===== src/rtl/wisc_pkg.sv =====
// Shared constants and types for the IF/ID boundary stage.
package wisc_pkg;

    localparam int unsigned XLEN = 16;

    // Opcode field of an instruction word.
    localparam int unsigned OPC_HI = 15;
    localparam int unsigned OPC_LO = 11;

    localparam logic [XLEN-1:0]          NOP_INSTR = 16'h0800;
    localparam logic [OPC_HI-OPC_LO:0]   HALT_OPC  = 5'b00000;

    typedef enum logic [0:0] {
        RUN        = 1'b0,
        HALT_DRAIN = 1'b1
    } fd_state_t;

    // One buffered fetch entry: 48 bits.
    typedef struct packed {
        logic [XLEN-1:0] instr;
        logic [XLEN-1:0] pc;
        logic [XLEN-1:0] inc_pc;
    } fd_entry_t;

endpackage


===== src/rtl/fd_ring.sv =====
// DEPTH-entry ring buffer of fetch entries with wrapping pointers,
// occupancy count and full/empty flags. clr empties it synchronously.
module fd_ring
    import wisc_pkg::*;
#(
    parameter int unsigned DEPTH = 2
) (
    input  logic      clk,
    input  logic      rst,
    input  logic      clr,
    input  logic      wr_en,
    input  fd_entry_t wr_data,
    input  logic      rd_en,
    output fd_entry_t rd_data,
    output logic      full,
    output logic      empty
);

    localparam int unsigned PW = $clog2(DEPTH);

    fd_entry_t       mem_q [DEPTH];
    logic [PW-1:0]   wr_ptr_q, wr_ptr_d;
    logic [PW-1:0]   rd_ptr_q, rd_ptr_d;
    logic [PW:0]     count_q, count_d;

    // Next pointer/count: clear wins, otherwise advance on write/read.
    always_comb begin
        wr_ptr_d = wr_ptr_q;
        rd_ptr_d = rd_ptr_q;
        count_d  = count_q;
        if (clr) begin
            wr_ptr_d = '0;
            rd_ptr_d = '0;
            count_d  = '0;
        end else begin
            if (wr_en) wr_ptr_d = wr_ptr_q + PW'(1);
            if (rd_en) rd_ptr_d = rd_ptr_q + PW'(1);
            case ({wr_en, rd_en})
                2'b10:   count_d = count_q + (PW+1)'(1);
                2'b01:   count_d = count_q - (PW+1)'(1);
                default: count_d = count_q;
            endcase
        end
    end

    // Pointer and count registers.
    always_ff @(posedge clk or negedge rst) begin
        if (!rst) begin
            wr_ptr_q <= '0;
            rd_ptr_q <= '0;
            count_q  <= '0;
        end else begin
            wr_ptr_q <= wr_ptr_d;
            rd_ptr_q <= rd_ptr_d;
            count_q  <= count_d;
        end
    end

    // Entry storage write.
    // NOTE: storage has no reset; an entry is only observable once count
    // covers it, so resetting the array would only add reset fanout.
    always_ff @(posedge clk) begin
        if (wr_en && !clr) mem_q[wr_ptr_q] <= wr_data;
    end

    assign rd_data = mem_q[rd_ptr_q];
    assign full    = (count_q == (PW+1)'(DEPTH));
    assign empty   = (count_q == '0);

endmodule


===== src/rtl/fetch_decode_latch.sv =====
// IF/ID boundary stage: buffers fetched {instr, pc, pc+2} entries in a
// small ring with valid/ready handshake, supports flush and HALT freeze,
// and flags misaligned PCs in a sticky err bit.
// Optional zero-latency bypass when empty: define FD_BYPASS_EN.
module fetch_decode_latch
    import wisc_pkg::*;
#(
    parameter int unsigned               DEPTH     = 2,
    parameter logic [XLEN-1:0]           NOP_INSTR = wisc_pkg::NOP_INSTR,
    parameter logic [OPC_HI-OPC_LO:0]    HALT_OPC  = wisc_pkg::HALT_OPC
) (
    input  logic            clk,
    input  logic            rst,
    input  logic            if_valid,
    input  logic [15:0]     if_instr,
    input  logic [15:0]     if_pc,
    input  logic [15:0]     if_inc_pc,
    output logic            if_ready,
    input  logic            flush,
    input  logic            id_stall,
    output logic            id_valid,
    output logic [15:0]     id_instr,
    output logic [15:0]     id_pc,
    output logic [15:0]     id_inc_pc,
    output logic            halted,
    output logic            err
);

    fd_state_t state_q, state_d;
    logic      err_q, err_d;

    logic      push, pop, wr_en, rd_en, bypass_act;
    logic      full, empty, is_halt;
    fd_entry_t in_entry, head;

    assign in_entry = '{instr: if_instr, pc: if_pc, inc_pc: if_inc_pc};
    assign is_halt  = (if_instr[OPC_HI:OPC_LO] == HALT_OPC);

    // Handshake: if_ready depends only on registered state, never on pop.
    always_comb begin
        if_ready = (state_q == RUN) && !full;
`ifdef FD_BYPASS_EN
        bypass_act = rst && empty && (state_q == RUN) && if_valid && !flush;
`else
        bypass_act = 1'b0;
`endif
        push     = if_valid && if_ready && !flush;
        id_valid = !empty || bypass_act;
        pop      = id_valid && !id_stall && !flush;
        // A bypassed entry consumed this cycle is never written.
        wr_en    = push && !(bypass_act && !id_stall);
        rd_en    = pop && !empty;
    end

    // Decode-side view: bypass, buffered head, or NOP when empty.
    always_comb begin
        id_instr  = NOP_INSTR;
        id_pc     = '0;
        id_inc_pc = '0;
        if (bypass_act) begin
            id_instr  = if_instr;
            id_pc     = if_pc;
            id_inc_pc = if_inc_pc;
        end else if (!empty) begin
            id_instr  = head.instr;
            id_pc     = head.pc;
            id_inc_pc = head.inc_pc;
        end
    end

    // FSM and sticky error next state: flush beats HALT detection.
    always_comb begin
        state_d = state_q;
        if (flush)                 state_d = RUN;
        else if (push && is_halt)  state_d = HALT_DRAIN;
        err_d = err_q || (push && if_pc[0]);
    end

    // State and error registers.
    // NOTE: non-blocking assignments keep every flop sampling pre-edge values.
    always_ff @(posedge clk or negedge rst) begin
        if (!rst) begin
            state_q <= RUN;
            err_q   <= 1'b0;
        end else begin
            state_q <= state_d;
            err_q   <= err_d;
        end
    end

    assign halted = (state_q == HALT_DRAIN);
    assign err    = err_q;

    fd_ring #(.DEPTH(DEPTH)) u_ring (
        .clk     (clk),
        .rst     (rst),
        .clr     (flush),
        .wr_en   (wr_en),
        .wr_data (in_entry),
        .rd_en   (rd_en),
        .rd_data (head),
        .full    (full),
        .empty   (empty)
    );

endmodule


===== config.mk =====
export PLATFORM = asap7
export DESIGN_NAME = fetch_decode_latch
export DESIGN_NICKNAME = d
export VERILOG_FILES = /design/src/rtl/wisc_pkg.sv /design/src/rtl/fd_ring.sv /design/src/rtl/fetch_decode_latch.sv
export SDC_FILE = /design/constraint.sdc
export NUM_CORES = 1
export LEC_CHECK = 0
export BUFFER_PORTS_ARGS = -buffer_cell BUFx2_ASAP7_75t_R
export CAP_MARGIN = 10
export CORE_UTILIZATION = 55
export CORNER = WC
export CTS_CLUSTER_DIAMETER = 20
export DETAILED_ROUTE_END_ITERATION = 16
export PLACE_DENSITY = 0.8
export SETUP_SLACK_MARGIN = 30.0
export SLEW_MARGIN = 30
export SYNTH_ARGS = -nofsm -noshare
export SYNTH_HDL_FRONTEND = slang
export SYNTH_SLANG_ARGS = --single-unit

===== constraint.sdc =====
# times in ps, capacitances in fF
create_clock -name clk -period 410 [get_ports clk]
set_input_delay 41 -clock clk [delete_from_list [all_inputs] [get_ports clk]]
set_output_delay 41 -clock clk [all_outputs]
set_load 1 [all_outputs]

==> summary.md, run 1 <==
| Metric | Value |
|---|---|
| Outcome | `complete, but fails checks` |
| Failing checks | `setup timing` |
| Number of max-cap violations | `0` |
| Share of cells above drive strength 1 | `53.0%` |
| Routed length per instance | `2.15 um` |
| Global placement routability congestion | `0.555` |
| CTS Buffer Depth | `2` |
| Worst Path Buf+Inv | `3` |
| Clk Latency, worst-skew pair | `~97 ps` |
| Vias in the first global route | `5454` |
| GR Util M4 | `3.00%` |
| Area occupied by multi-input gates | `around 32 um2` |
| Share of power burned in the clock network | `between 10% and 20%` |
| Critical path endpoint | `id_instr[14]` |
| Cell taking the most area after synthesis | `DFFHQNx1` |
| Ys flop type | `DFFHQNx1` |
| Num rows | `between 40 and 50` |
| Pleak | `1370 nW` |
| Ant. Diodes | `0` |
| Initial DRT Pass Iterations | `4` |
| CTS tree | `done` |
| Setup violators final | `144` |
| Core area | `129 um2` |
| Crit path largest cell delay | `approximately 100 ps` |
| Fill cell count | `570` |
| Routed via count | `approximately 6k` |
| Power density cells | `7620 mW/mm2` |
| Seq/Total Area, Yosys | `42.1%` |
| Busiest layer in global routing | `M2` |
| Final worst path period share | `107%` |
| Routed wire length | `between 1500 and 2000 um` |
| VDD IR max | `3490 uV` |
| GRT overflow | `0` |
| Slew Viols, Final | `0` |
| Avg Cell Area, Syn | `0.126 um2` |
| Die Ht | `13.4 um` |
| Netlist cell types | `24` |
| IO buf count | `104` |
| Sequential power share | `about half` |
| DRC | `0` |
| R2R Setup Slk | `-22 ps` |
| Worst-path cell chain | `BUFx3 > NAND2x2 > BUFx6f > OA211x2 > BUFx3` |
| Worst path most repeated cell | `BUFx3` |
| H-Tree Depth | `3` |
| Yosys Warn Count | `1` |
| Sw power | `0.205 mW` |
| CP max FO | `14` |
| Routed vias/inst | `7.03` |
| Synth top area share | `39.0%` |
| Gr usage total | `10.7%` |
| Worst r2r path cells | `9` |
| Asr flop ratio synth | `5.88%` |
| Comb pwr share | `31.3%` |
| Fin. Hold Viols | `0` |
| Fin nets | `814` |
| Clock skew | `6.27 ps` |
| Maximum clock rate | `between 2 and 2.5 GHz` |
| Cells after synthesis | `569` |
| DIE AREA | `roughly 180 um2` |
| RSZ-0062 raised after global routing | `true` |
| Io pins | `approximately 110` |
| GR Layer Usage M3 | `between 20% and 30%` |
| Slowest cell on crit path | `DFFASRHQNx1` |
| Iteration-0 DRC count of the detailed router | `about 130` |
| Initial Util | `roughly 56%` |
| Critical Path Source | `u_ring.count_q[1]` |
| First-pass GRT wire length | `around 2500 um` |
| Die X | `13.4 um` |
| Hold path startpoint | `if_inc_pc[8]` |
| Tmin final | `440 ps` |
| Largest net degree at the start of global routing | `52` |
| Internal power | `roughly 0.53 mW` |
| Switching power share of the total | `28.0%` |
| DP HPWL | `902 um` |
| Pre-CTS setup slack | `~31 ps` |
| CTS root buffer | `BUFx4` |
| CP Depth | `5` |
| Largest delay share family, worst path | `buffers and inverters` |
| M2 Track Usage GR | `23.0%` |
| CP Launch Type | `flop` |
| Hold Crit Class | `input port to flop` |
| Crit Path Class | `flop to output port` |
| Arr. time, crit path | `399 ps` |
| Remaining antenna violation count | `0` |
| Number of synthesized register bits | `102` |
| Count leader, synth | `DFFHQNx1` |
| Top cells by area, synth | `DFFHQNx1 39%, BUFx2 8.8%, AOI21x1 8.0%` |
| WHS | `11.3 ps` |
| Area occupied by registers | `30.3 um2` |
| Top cells by count, synth | `96 x DFFHQNx1, 87 x BUFx2, 54 x INVx1, 52 x OR3x1` |
| Area delta synth->final | `33.7%` |
| Critical Path End Type | `output port` |
| Clock Pin Slew Worst Setup and Hold Paths | `41 ps` |
| Max_slew headroom | `32.2%` |
| Clock sinks | `around 100` |
| Cell Area, Synth | `71.8 um2` |
| R2R Path Start | `u_ring.count_q[1]` |
| Worst-margin pin slew | `217 ps` |
| Hold depth | `3` |
| CTS buffer count | `9` |
| Slack of the critical path | `-29.7 ps` |
| Worst R2R End | `u_ring.mem_q[0][43]` |
| WP data required | `369 ps` |
[worst min path at each step]
stage | endpoint | slack, ps
after floorplan | err | 13
after global placement | err | 41
after detailed placement | err | 42
after CTS | u_ring.mem_q[0][0] | 0.1
after global routing | u_ring.mem_q[0][8] | 3
final | u_ring.mem_q[0][8] | 11
[power groups by stage]
stage / combinational [mW] / clock (mW) / sequential, mW
2_1_floorplan: 0.165 / 0 / 0.371
3_3_place_gp: 0.180 / 0 / 0.374
3_5_place_dp: 0.182 / 0 / 0.375
4_1_cts: 0.209 / 0.136 / 0.365
5_1_grt: 0.240 / 0.143 / 0.369
6_report: 0.229 / 0.137 / 0.366
[flip-flops by register name, indices dropped and copies added, names as in the netlist]
signal	flops
u_ring.wr_ptr_q	1
u_ring.count_q	2
u_ring.rd_ptr_q	1
u_ring.mem_q	96
halted	1
err	1
[through the flow]
step | std cells | util [%] | area, um2 | power (mW) | TNS [ps]
3_3_place_gp | 684 | 58.9 | 76.2 | 0.554 | 0
5_1_grt | 850 | 74.3 | 96.0 | 0.752 | -4035
4_1_cts | 813 | 69.2 | 89.4 | 0.710 | -849
2_1_floorplan | 574 | - | 72.1 | 0.536 | 0
6_report | 850 | 74.3 | 96.0 | 0.732 | -2281
3_5_place_dp | 684 | 58.9 | 76.2 | 0.558 | 0
[kinds of logic (layout without fill, tap and decap cells)]
group                  count (synthesis)  after routing  share of synthesized area (%)
AOI/OAI and AO/OA                    201            201                           30.0
DFF                                  102            102                           42.1
buffers and inverters                151            343                           13.9
and+or+nand+nor                      114            114                           13.9
other                                  1              6                         0.0609
[cell type report]
class	count	share of cell area [%]
clock buffers	15	1.87
clock inverters	1	0.0759
inverters	55	2.54
multi-input cells	315	33.4
flip-flops and latches	102	31.5
well taps	84	2.55
tie cells	6	0.273
repair buffers	272	27.8
[worst reg2reg max path, delay by kind of cell (launching register included)]
kind | cells | stage delay [ps]
buf+inv | 6 | 208
flops | 1 | 101
compound gates | 3 | 104
[per-layer routing]
layer,wire length (um),up-vias
M2,602,3170
M4,259,74
M3,901,481
M5,66,0
M6,0,0
M1,-,2248
M7,0,-
[timing repair]
item	4_1_cts	5_1_grt
hold buffers	95	6
setup endpoints to repair	55	149
hold endpoints to repair	58	6
gates resized for setup	112	64
cloned	6	21
pin swaps	9	28
setup buffers	12	10
[layout by cell type, fill, tap and decap left out, drive strengths merged]
master,instances
BUF,287
DFFHQN,96
INV,56
OR3,52
OA21,51
NAND2,51
AO21,51
AOI21,49
OA211,47
DFFASRHQN,6
TIEHI,6
AND3,4
AND2,4
AOI211,1
AO211,1
NOR2,1
OR4,1
OR5,1
OAI22,1
(Power assumes the default switching activity.)
==> run 2, diff against run 1 <==
- CAP_MARGIN: 10 -> 20
- PLACE_DENSITY: 0.8 -> 0.76
- clock period: 410 -> 560 ps (I/O delays scaled with it)
==> summary.md, run 2 (same netlist as run 1, synthesis figures left out) <==
| Metric | Value |
|---|---|
| Global placement routability congestion | `between 0.5 and 0.6` |
| Setup TNS | `0 ps` |
| Die Ht | `13.4 um` |
| Initial DRT Pass Iterations | `3` |
| DRC | `0` |
| Critical Path End Type | `output port` |
| CP Launch Type | `flop` |
| Clock Pin Slew Worst Setup and Hold Paths | `~40 ps` |
| Setup violators final | `0` |
| Power density cells | `6120 mW/mm2` |
| Initial Util | `55.6%` |
| Routed length per instance | `1.81 um` |
| Iteration-0 DRC count of the detailed router | `163` |
| Io pins | `105` |
| H-Tree Depth | `3` |
| Routed vias/inst | `6.99` |
| Gr usage total | `9.39%` |
| First-pass GRT wire length | `2210 um` |
| Crit Path Class | `flop to output port` |
| CTS root buffer | `BUFx4` |
| Num rows | `42` |
| CTS buffer count | `9` |
| Tmin final | `495 ps` |
| Cell count after placement | `679` |
| Share of cells above drive strength 1 | `45.3%` |
| Outcome | `complete, no violations` |
| Cell Count, Final, Fillers Out | `751` |
| VDD IR max | `2490 uV` |
| CTS Buffer Depth | `2` |
| Routed wire length | `1360 um` |
| Slowest cell on crit path | `BUFx5` |
| Core area | `129 um2` |
| Fin nets | `715` |
| Most frequent cells in the layout | `165 x BUFx2, 96 x DFFHQNx1, 54 x INVx1, 52 x OR3x1` |
| DP HPWL | `883 um` |
| WHS | `7.56 ps` |
| Area delta synth->final | `14.7%` |
| CP max FO | `a little under 70` |
| Worst-path cell chain | `BUFx5 > NAND2x1 > OA211x2 > BUFx2` |
| Total Power | `0.504 mW` |
| RSZ-0062 raised after global routing | `false` |
| Largest Register | `u_ring.mem_q` |
| Worst-margin pin slew | `202 ps` |
| Commonest non-fill, non-tap cell in the layout | `BUFx2` |
| Clock skew | `6.71 ps` |
| Max_slew headroom | `between 30% and 40%` |
| Largest regs | `u_ring.mem_q: 96 flops, u_ring.count_q: 2 flops` |
| CTS tree | `done` |
| Routed via count | `5250` |
| IO buf count | `104` |
| Max reg flops | `96` |
| Fill cell count | `684` |
| Crit path largest cell delay | `99 ps` |
| Maximum clock rate | `2.02 GHz` |
| Hold Crit Class | `input port to flop` |
| Die X | `13.4 um` |
| Final Util | `63.8%` |
| Remaining antenna violation count | `0` |
| GRT overflow | `0` |
| Fin. Hold Viols | `0` |
| Arr. time, crit path | `439 ps` |
| WP data required | `504 ps` |
| Vias in the first global route | `4993` |
| Pleak | `993 nW` |
| Clk Latency, worst-skew pair | `95 ps` |
| Largest net degree at the start of global routing | `91` |
| Ant. Diodes | `0` |
| Number of max-cap violations | `0` |
| DIE AREA | `roughly 180 um2` |
| Final worst path period share | `88.3%` |
| Slew Viols, Final | `0` |
| Clock sinks | `102` |
[run 2: changes by cell type in the layout (fill, tap and decap cells not counted), sizes merged]
cell  before  now
BUF      287  187
INV       56   57
[run 2: worst paths after layout]
| check | start | cells after the start | end | slack, ps |
|---|---|---|---|---|
| max in group asynchronous | rst | 4 | u_ring.wr_ptr_q | 517 |
| min reg2reg | u_ring.mem_q[1][16] | 2 | u_ring.mem_q[1][16] | 100 |
| min | flush | 3 | u_ring.count_q[1] | 8 |
| max reg2reg | halted | 5 | u_ring.mem_q[0][42] | 101 |
| min in group asynchronous | rst | 4 | halted | 16 |
| max | u_ring.rd_ptr_q | 4 | id_inc_pc[5] | 65 |
[run 2: cell type report]
| type | instances | area, um2 | share of cell area (%) |
|---|---|---|---|
| multi-input cells | 315 | 31.6 | 38.3 |
| flip-flops and latches | 102 | 30.3 | 36.7 |
| repair buffers | 173 | 13.7 | 16.6 |
| well taps | 84 | 2.45 | 2.97 |
| inverters | 55 | 2.42 | 2.94 |
| clock buffers | 14 | 1.59 | 1.93 |
| tie cells | 6 | 0.262 | 0.319 |
| clock inverters | 2 | 0.146 | 0.177 |
[run 2: repair_timing]
item | in CTS | in global routing
setup buffers | 0 | 2
hold buffers | 52 | 0
setup endpoints to repair | 29 | 47
endpoints found under the hold margin | 56 | 0
pin swaps | 0 | 0
gates resized for setup | 1 | 0
[run 2: power breakdown]
group | leakage (nW) | switching (mW) | internal (mW)
Sequential | 313 | 0.0237 | 0.243
Clock | 29.2 | 0.0540 | 0.0408
Combinational | 651 | 0.0623 | 0.0790
[run 2: critical path: cells and delay by family (launching register included)]
family	cells	cell delay [ps]
AO/OA/AOI/OAI	1	62
AND/OR/NAND/NOR	1	30
flip-flops	1	93
buffers and inverters	2	132
[run 2: stage by stage]
step | worst slack (ps) | area [um2]
after floorplan | 184 | 72.1
after global placement | 128 | 75.6
after detailed placement | 118 | 76.0
after CTS | 30.5 | 81.6
after global routing | 48.9 | 82.4
final | 65.3 | 82.4
[run 2: routing by layer]
layer  track usage [%]  vias to the layer above  routed length [um]
M4                2.55                       73                 132
M1                   -                     2050                   -
M6                   0                        0                   0
M5                4.08                        0                  69
M7                   0                        -                   0
M3                18.6                      308                 646
M2                20.7                     2819                 515
==> run 3, diff against run 2 <==
- ABC_AREA: unset -> 1
==> summary.md, run 3 <==
| Metric | Value |
|---|---|
| Clock sinks | `102` |
| Arr. time, crit path | `446 ps` |
| Fin. Hold Viols | `0` |
| M3 WL | `558 um` |
| CTS buffer count | `9` |
| Number of max-cap violations | `0` |
| Clock Pin Slew Worst Setup and Hold Paths | `about 41 ps` |
| Area delta synth->final | `12.7%` |
| R2R Path Start | `u_ring.count_q[1]` |
| R2R Setup Slk | `about 82 ps` |
| Maximum clock rate | `about 2 GHz` |
| Area occupied by registers | `30.3 um2` |
| Busiest layer in global routing | `M2` |
| Remaining antenna violation count | `0` |
| Routed length per instance | `around 1.6 um` |
| Hold depth | `4` |
| Commonest non-fill, non-tap cell in the layout | `BUFx2` |
| Largest delay share family, worst path | `buffers and inverters` |
| Max reg flops | `96` |
| DIE AREA | `179 um2` |
| Hold Crit Class | `input port to flop` |
| Clock skew | `between 5 and 6 ps` |
| Initial DRT Pass Iterations | `3` |
| Cell taking the most area after synthesis | `DFFHQNx1` |
| Io pins | `105` |
| Power density cells | `around 11000 mW/mm2` |
| IO buf count | `about 100` |
| Final Util | `about 64%` |
| Fill cell count | `roughly 650` |
| Largest net degree at the start of global routing | `59` |
| Cell Area, Synth | `71.4 um2` |
| Routed via count | `~4.7k` |
| Worst r2r path cells | `8` |
| Num rows | `41` |
| Asr flop ratio synth | `5.88%` |
| Worst-margin pin slew | `213 ps` |
| Iteration-0 DRC count of the detailed router | `90` |
| GRT overflow | `0` |
| GR Util M4 | `2.83%` |
| M2 wire length | `between 400 and 500 um` |
| RSZ-0062 raised after global routing | `false` |
| Setup violators final | `0` |
| Cells after synthesis | `556` |
| Pre-CTS setup slack | `103 ps` |
| DRC | `0` |
| Routed wire length | `about 1200 um` |
| Fin nets | `712` |
| Avg Cell Area, Syn | `0.128 um2` |
| Crit path largest cell delay | `between 90 and 100 ps` |
| Pleak | `914 nW` |
| Cell count after placement | `between 600 and 700` |
| First-pass GRT wire length | `roughly 2000 um` |
| Critical Path End Type | `output port` |
| CTS tree | `done` |
| Worst Path Buf+Inv | `3` |
| Largest regs | `u_ring.mem_q: 96 flops, u_ring.count_q: 2 flops` |
| Clk Latency, worst-skew pair | `roughly 94 ps` |
| Largest Register | `u_ring.mem_q` |
| Ys flop type | `DFFHQNx1` |
| Core area | `126 um2` |
| Share of cells above drive strength 1 | `41.3%` |
| Number of synthesized register bits | `between 100 and 150` |
| Most frequent cells in the layout | `160 x BUFx2, 99 x NOR2x1, 96 x DFFHQNx1, 56 x AO21x1, 54 x INVx1` |
| GR Layer Usage M3 | `16.0%` |
| Routed vias/inst | `about 6.2` |
| CTS Buffer Depth | `2` |
| Cell Count, Final, Fillers Out | `approximately 750` |
| Die X | `13.4 um` |
| Gr usage total | `8.32%` |
| Final worst path period share | `89.7%` |
| Area occupied by multi-input gates | `30.6 um2` |
| Seq/Total Area, Yosys | `42.4%` |
| Tmin final | `502 ps` |
| Slowest cell on crit path | `BUFx4` |
| Crit Path Class | `flop to output port` |
| WP data required | `between 500 and 600 ps` |
| Netlist cell types | `26` |
| CP max FO | `46` |
| Slew Viols, Final | `0` |
| Hold path startpoint | `if_valid` |
| Top cells by area, synth | `DFFHQNx1 39%, NOR2x1 12%, OA211x2 7.2%` |
| Top cells by count, synth | `99 x NOR2x1, 96 x DFFHQNx1, 60 x BUFx2, 56 x AO21x1, 54 x INVx1` |
| Die Ht | `~13 um` |
| Global placement routability congestion | `~0.53` |
| CP Launch Type | `flop` |
| CTS root buffer | `BUFx4` |
| Count leader, synth | `NOR2x1` |
| DP HPWL | `785 um` |
| H-Tree Depth | `3` |
| M2 Track Usage GR | `18.0%` |
| Slack of the critical path | `57.7 ps` |
| Worst-path cell chain | `BUFx4 > INVx1 > OAI21x1 > BUFx2` |
| Hold path endpoint | `u_ring.wr_ptr_q` |
| Ant. Diodes | `0` |
| VDD IR max | `approximately 3300 uV` |
| Outcome | `complete, no violations` |
| Synth top area share | `39.2%` |
| Setup TNS | `0 ps` |
| Max_slew headroom | `33.5%` |
| Worst R2R End | `u_ring.mem_q[1][30]` |
| Yosys Warn Count | `1` |
| Initial Util | `approximately 57%` |
| Vias in the first global route | `approximately 4.5k` |
| Wire length on M4 | `107 um` |
[run 3: metrics by stage]
stage          instance area [um2]  total power, mW  hold WS [ps]
5_1_grt                       80.5            0.890          3.51
2_1_floorplan                 71.6            0.722          27.8
6_report                      80.5            0.855          6.48
3_5_place_dp                  74.4            0.753          55.5
4_1_cts                       80.2            0.858          3.04
3_3_place_gp                  74.4            0.747          56.1
[run 3: power breakdown]
group	switching, mW	internal (mW)
Sequential	0.0620	0.318
Combinational	0.156	0.215
Clock	0.0527	0.0507
Total	0.271	0.584
[run 3: kinds of logic after synthesis]
logic type,count (synthesis),share of synthesized area [%]
flip-flops,102,42.4
buffers and inverters,136,14.6
AO/OA/AOI/OAI,161,23.3
AND/OR/NAND/NOR,155,19.4
XOR/XNOR,1,0.225
other,1,0.0613
[run 3: final cells by class]
cell class | instances | area share, %
clock buffers | 14 | 2.37
clock inverters | 1 | 0.0906
repair buffers | 167 | 15.5
inverters | 56 | 3.13
tie cells | 6 | 0.326
multi-input cells | 317 | 38.1
well taps | 82 | 2.97
flip-flops and latches | 102 | 37.6
[run 3: metal layers]
metal | vias to the layer above | share of wire, %
M1 | 1949 | -
M2 | 2409 | 38
M3 | 225 | 47
M4 | 71 | 9.0
M5 | 0 | 5.5
M6 | 0 | 0
M7 | - | 0
[run 3: worst max path at each step]
stage	startpoint	endpoint	slack, ps	cells after the start
floorplan	u_ring.count_q[1]	u_ring.mem_q[1][10]	161	7
global placement	u_ring.count_q[1]	u_ring.mem_q[1][25]	119	7
CTS	u_ring.count_q[0]	id_instr[11]	35	5
detailed placement	u_ring.count_q[1]	u_ring.mem_q[1][30]	103	7
global route	u_ring.rd_ptr_q	id_instr[11]	36	4
finish	u_ring.rd_ptr_q	id_instr[11]	58	4
[run 3: worst register-to-register path: stages, from the launching register on]
cell	delay (ps)
DFFASRHQNx1	99
BUFx2	50
INVx2	21
AOI21x1	43
NAND2x2	43
NOR2x2	23
BUFx5	91
NOR2x1	61
AO21x2	45
[run 3: timing repair]
action,4_1_cts,5_1_grt
setup buffers,1,4
gates resized for setup,2,2
setup endpoints to repair,38,3
hold buffers,51,0
hold endpoints to repair,104,0
